<file path="config.mk">
export PLATFORM = asap7
export DESIGN_NAME = mul_iter_32b
export DESIGN_NICKNAME = d
export VERILOG_FILES = /design/src/rtl/mul_iter_32b.sv
export SDC_FILE = /design/constraint.sdc
export NUM_CORES = 1
export LEC_CHECK = 0
export ABC_AREA = 0
export BUFFER_PORTS_ARGS = -buffer_cell BUFx2_ASAP7_75t_R
export CORE_MARGIN = 1
export CORE_UTILIZATION = 50
export CORNER = BC
export DETAILED_ROUTE_END_ITERATION = 7
export PLACE_DENSITY = 0.72
export SYNTH_ARGS = -nofsm -noshare
export SYNTH_HDL_FRONTEND = slang
export SYNTH_SLANG_ARGS = --single-unit
export TNS_END_PERCENT = 5
</file>
<file path="constraint.sdc">
# times in ps, capacitances in fF
create_clock -name clk -period 840 [get_ports clk]
set_clock_uncertainty 15 [all_clocks]
set_input_delay 42 -clock clk [delete_from_list [all_inputs] [get_ports clk]]
set_output_delay 42 -clock clk [all_outputs]
set_load 3 [all_outputs]
</file>
<file path="src/rtl/mul_iter_32b.sv">
`default_nettype none
// ============================================================================
//  Module      : mul_iter_32b
//  Description : Iterative 32x32 shift-add multiplier for the TinyRV1 `mul`
//                instruction. Accepts one operand bundle at a time over a
//                val/rdy handshake, computes the low 32 bits of in0*in1 and
//                returns it together with the carried destination address.
//
//  Ports:
//    clk          in   1   clock, all state updates on rising edge
//    reset        in   1   synchronous, active-high
//    istream_val  in   1   operand bundle valid
//    istream_rdy  out  1   unit can accept an operand bundle (IDLE only)
//    in0          in   32  multiplicand
//    in1          in   32  multiplier
//    waddr_in     in   5   destination register address
//    ostream_val  out  1   result valid (DONE only)
//    ostream_rdy  in   1   consumer can take result
//    result       out  32  low 32 bits of in0*in1 (0 outside DONE)
//    waddr_out    out  5   destination address for result (0 outside DONE)
//
//  Build option:
//    MUL_EARLY_EXIT_EN  when defined, CALC ends as soon as the remaining
//                       multiplier bits are all zero; result is unchanged.
//
//  Revision    : 1.0  initial release
// ============================================================================
module mul_iter_32b (
    input  logic        clk,
    input  logic        reset,
    input  logic        istream_val,
    output logic        istream_rdy,
    input  logic [31:0] in0,
    input  logic [31:0] in1,
    input  logic [4:0]  waddr_in,
    output logic        ostream_val,
    input  logic        ostream_rdy,
    output logic [31:0] result,
    output logic [4:0]  waddr_out
);

    typedef enum logic [1:0] {
        S_IDLE = 2'd0,
        S_CALC = 2'd1,
        S_DONE = 2'd2
    } state_t;

    localparam logic [5:0] c_LAST_CNT = 6'd31;

    state_t      r_state;
    state_t      w_state_next;

    logic [31:0] r_a;
    logic [31:0] r_b;
    logic [31:0] r_acc;
    logic [5:0]  r_cnt;
    logic [4:0]  r_waddr;

    logic [31:0] w_b_shift;
    logic        w_last_iter;
    logic        w_in_fire;

    assign w_b_shift = r_b >> 1;

`ifdef MUL_EARLY_EXIT_EN
    // Once the shifted multiplier is zero no further partial products can
    // be added, so the accumulator already holds the final value.
    assign w_last_iter = (r_cnt == c_LAST_CNT) || (w_b_shift == 32'd0);
`else
    assign w_last_iter = (r_cnt == c_LAST_CNT);
`endif

    // Handshake outputs depend on state only; reset masks them so nothing
    // is offered or accepted during a reset cycle.
    assign istream_rdy = (r_state == S_IDLE) && !reset;
    assign ostream_val = (r_state == S_DONE) && !reset;
    assign result      = ostream_val ? r_acc   : 32'd0;
    assign waddr_out   = ostream_val ? r_waddr : 5'd0;

    assign w_in_fire   = istream_val && istream_rdy;

    // ------------------------------------------------------------------
    // Next-state logic
    // ------------------------------------------------------------------
    always_comb begin
        w_state_next = r_state;
        case (r_state)
            S_IDLE: if (w_in_fire)   w_state_next = S_CALC;
            S_CALC: if (w_last_iter) w_state_next = S_DONE;
            S_DONE: if (ostream_rdy) w_state_next = S_IDLE;
            default:                 w_state_next = S_IDLE;
        endcase
    end

    // ------------------------------------------------------------------
    // State register
    // ------------------------------------------------------------------
    always_ff @(posedge clk) begin
        if (reset) begin
            r_state <= S_IDLE;
        end else begin
            r_state <= w_state_next;
        end
    end

    // ------------------------------------------------------------------
    // Datapath: shift-add, one multiplier bit per CALC cycle
    // ------------------------------------------------------------------
    always_ff @(posedge clk) begin
        if (reset) begin
            r_a     <= 32'd0;
            r_b     <= 32'd0;
            r_acc   <= 32'd0;
            r_cnt   <= 6'd0;
            r_waddr <= 5'd0;
        end else begin
            case (r_state)
                S_IDLE: begin
                    if (w_in_fire) begin
                        r_a     <= in0;
                        r_b     <= in1;
                        r_acc   <= 32'd0;
                        r_cnt   <= 6'd0;
                        r_waddr <= waddr_in;
                    end
                end
                S_CALC: begin
                    if (r_b[0]) begin
                        r_acc <= r_acc + r_a;
                    end
                    r_a   <= r_a << 1;
                    r_b   <= w_b_shift;
                    r_cnt <= r_cnt + 6'd1;
                end
                default: begin
                    // DONE holds everything until the result is taken.
                end
            endcase
        end
    end

endmodule
`default_nettype wire
</file>
==> results.toml <==
[synth]
synth-async-reset-ratio_pct = 0
synthDistinctLibCells = 37
synthFlopType = "DFFHQNx1"
yosysSeqAreaShare_pct = 26.3
synth_fp_nets = 1049
ys_seq_elements = 109
yosys-top-cells-area = "DFFHQNx1 26%, AOI211x1 9.3%, NAND2x1 8.3%, OA211x2 7.2%, NOR2x1 5.5%"
yosys.area.top_type = "DFFHQNx1"
syn_inst = 975
yosysWarnings = 1
synth.avg_cell_area_um2 = 0.124
synth_xor_area_share_pct = 6.64
synth_adder_area_share_pct = 3.65
syn_area_um2 = 121
yosysTopAreaCellShare_pct = 26.3
yosysMostFrequentCell = "NAND2x1"
synthTopCellsByCount = "114 x NAND2x1, 109 x DFFHQNx1, 89 x BUFx2"
synth_comb_area_leader = "compound AO/OA/AOI/OAI gates"
synth-compound-area-share_pct = 28.9
synthSimpleGateAreaFrac_pct = 26.3

[pwr]
internal-power_uw = 306
peakVddDrop_mv = 1.12
p_sw_uw = 145
seqPwrFrac_pct = 51.0
swShare_pct = 32.1
leakagePower_nw = 79.9
combinationalPowerShare_pct = 22.6
clkPwrFrac_pct = 26.4
power.density_mw_per_mm2 = 3480

[clock_network]
clock-root-buffer = "BUFx4"
clk_pin_slew_ps = 26
cts_buffers = 9
cts_tree = "done"
clock_latency_ps = 53
cts_num_sinks = 109
ctsHtreeMaxLevel = 3
cts_buffer_depth = 2
cts.repair.resized = 0

[final_layout]
drive_gt1_share_pct = 40.5
final_nets = 1101
diodes = 0
fin_cells = 1146
area_growth_pct = 7.46

[global_routing]
grt_first_pass_wirelength_um = 3850
grt_max_degree = 108
grt_overflow = 0
grt_pass1_vias = 8060
grtUsageTotal_pct = 9.51

[critical_path]
worstPathRequired_ps = 783
r2r_cells = 6
reg2reg_from = "r_state[0]$_SDFFE_PP0P_"
end_kind = "output pin"
endpoint = "result[10]"
startpoint = "r_state[0]$_SDFFE_PP0P_"
r2r_slack_ps = 521
start_kind = "flop"
r2r_end = "r_a[16]$_SDFFE_PP0P_"
critical_path.max_fanout = 20
critPathKind = "reg -> out"
crit_arrival_ps = 302

[flow_run]
drv_cap = 0

[sta]
max_slew_margin_pct = 30.9
fin_crit_sh_pct = 42.8
grt_setup_unrepaired = "false"
report.final.slew_viol_count = 0
fin_setup_tns_ps = 0
finalHoldViolations = 0
fmax_mhz = 2780
finalSetupViolCount = 0
min_period_ps = 359
tightest_slew_ps = 221

[drt]
drc = 0
vias_per_cell = 7.51
ant_nets = 0
routed_wl_um = 2390
drt_iter0_drc = 285
wire_per_inst_um = 2.09
vias = 8610
firstDrtPassIters = 4

[floorplanning]
die-area_um2 = 308
die_w_um = 17.5
io-pin-count = 112
initial_utilization_pct = 50.6
dieHeight_um = 17.5
core_area_um2 = 239
num_rows = 57

[placement]
place.gp.congestion = 0.582
post-place-cells = 1112
io_buffers = 111
hpwl_um = 1680

[hold_path]
hp-class = "in -> reg"

[outcome]
status = "complete, no violations"
-- state kept, by name, indices dropped and copies added, names as in the netlist --
signal and count:
r_waddr 5, r_cnt 6, r_state 2, r_b 32, r_a 32, r_acc 32
-- placed cells by master, fill, tap and decap left out, types with 2 or more instances in the layout --
cell type     count
AND2x2           24
AND3x1           28
AND4x1           10
AND5x1            4
AO21x1           32
AO21x2            2
AO221x1           5
AO31x2            3
AOI211x1         64
AOI21x1          23
AOI221x1          2
BUFx2           128
BUFx3             6
BUFx4             9
CKINVDCx5p33      2
CKINVDCx8         2
DFFHQNx1        109
INVx1            65
MAJx2            32
NAND2x1         114
NAND3x1           6
NOR2x1           76
NOR3x1            3
OA211x2          75
OA21x2           50
OAI21x1           8
OAI22x1           4
OR2x2            25
OR3x1            49
OR4x1            10
XNOR2x2          14
XOR2x2           36
-- final cells by class --
class                           count  area [um^2]
Tap cell                          114         3.32
Timing Repair Buffer              135         10.0
Fill cell                        1245          109
Multi-Input combinational cell    707         79.2
Inverter                           65         2.84
Clock buffer                       10         1.15
Sequential cell                   109         31.8
Clock inverter                      6         1.46
-- metal layers --
layer / wire length [um] / vias up / GRT usage [%]
M6: 0 / 0 / 0
M4: 201 / 77 / 2.59
M2: 953 / 4643 / 22.3
M3: 1160 / 405 / 18.8
M7: 0 / - / 0
M1: - / 3485 / -
M5: 77 / 0 / 2.67
-- worst min path at each step --
stage | startpoint | endpoint | slack (ps) | cells after the start
2_1_floorplan | r_b[1]$_SDFFE_PP0P_ | r_b[0]$_SDFFE_PP0P_ | 23 | 1
3_3_place_gp | r_b[3]$_SDFFE_PP0P_ | r_b[2]$_SDFFE_PP0P_ | 24 | 1
3_5_place_dp | r_b[1]$_SDFFE_PP0P_ | r_b[0]$_SDFFE_PP0P_ | 24 | 1
4_1_cts | in1[16] | r_b[16]$_SDFFE_PP0P_ | 0.4 | 4
5_1_grt | in1[13] | r_b[13]$_SDFFE_PP0P_ | 0.1 | 4
6_report | in1[28] | r_b[28]$_SDFFE_PP0P_ | 3 | 4
-- per-stage QoR --
| step | cell area [um^2] | hold WS (ps) | power [mW] | setup slack, ps | utilization [%] |
|---|---|---|---|---|---|
| after floorplan | 121 | 23.2 | 0.324 | 543 | - |
| after detailed placement | 126 | 24.2 | 0.337 | 474 | 52.8 |
| after CTS | 130 | 0.371 | 0.452 | 476 | 54.3 |
| after global placement | 126 | 23.7 | 0.336 | 475 | 52.8 |
| after global routing | 130 | 0.113 | 0.465 | 464 | 54.4 |
| final | 130 | 3.01 | 0.451 | 481 | 54.4 |
-- power by group through the flow --
stage               Clock (mW)  Combinational [mW]  Sequential [mW]
global route             0.127               0.107            0.231
detailed placement           0              0.0995            0.237
floorplan                    0              0.0947            0.229
CTS                      0.121               0.101            0.230
global placement             0              0.0988            0.237
finish                   0.119               0.102            0.230
-- logic make-up (layout without fill, tap and decap cells) --
logic type,Yosys count,in the layout
fa+ha+maj,33,33
xor+xnor,50,50
flops,109,109
simple gates,351,351
buf+inv,159,216
compound gates,273,273
-- what timing repair did --
item                      4_1_cts  5_1_grt
hold buffers                   15        3
hold endpoints to repair        9        3
setup buffers                   0        0
-- worst max-delay path: stages, from the launching register on --
cell and delay, ps:
DFFHQNx1 54, INVx1 18, OR3x1 76, BUFx3 48, NOR2x1 14, BUFx2 19
Note: power is estimated with default switching activity, not from simulation.
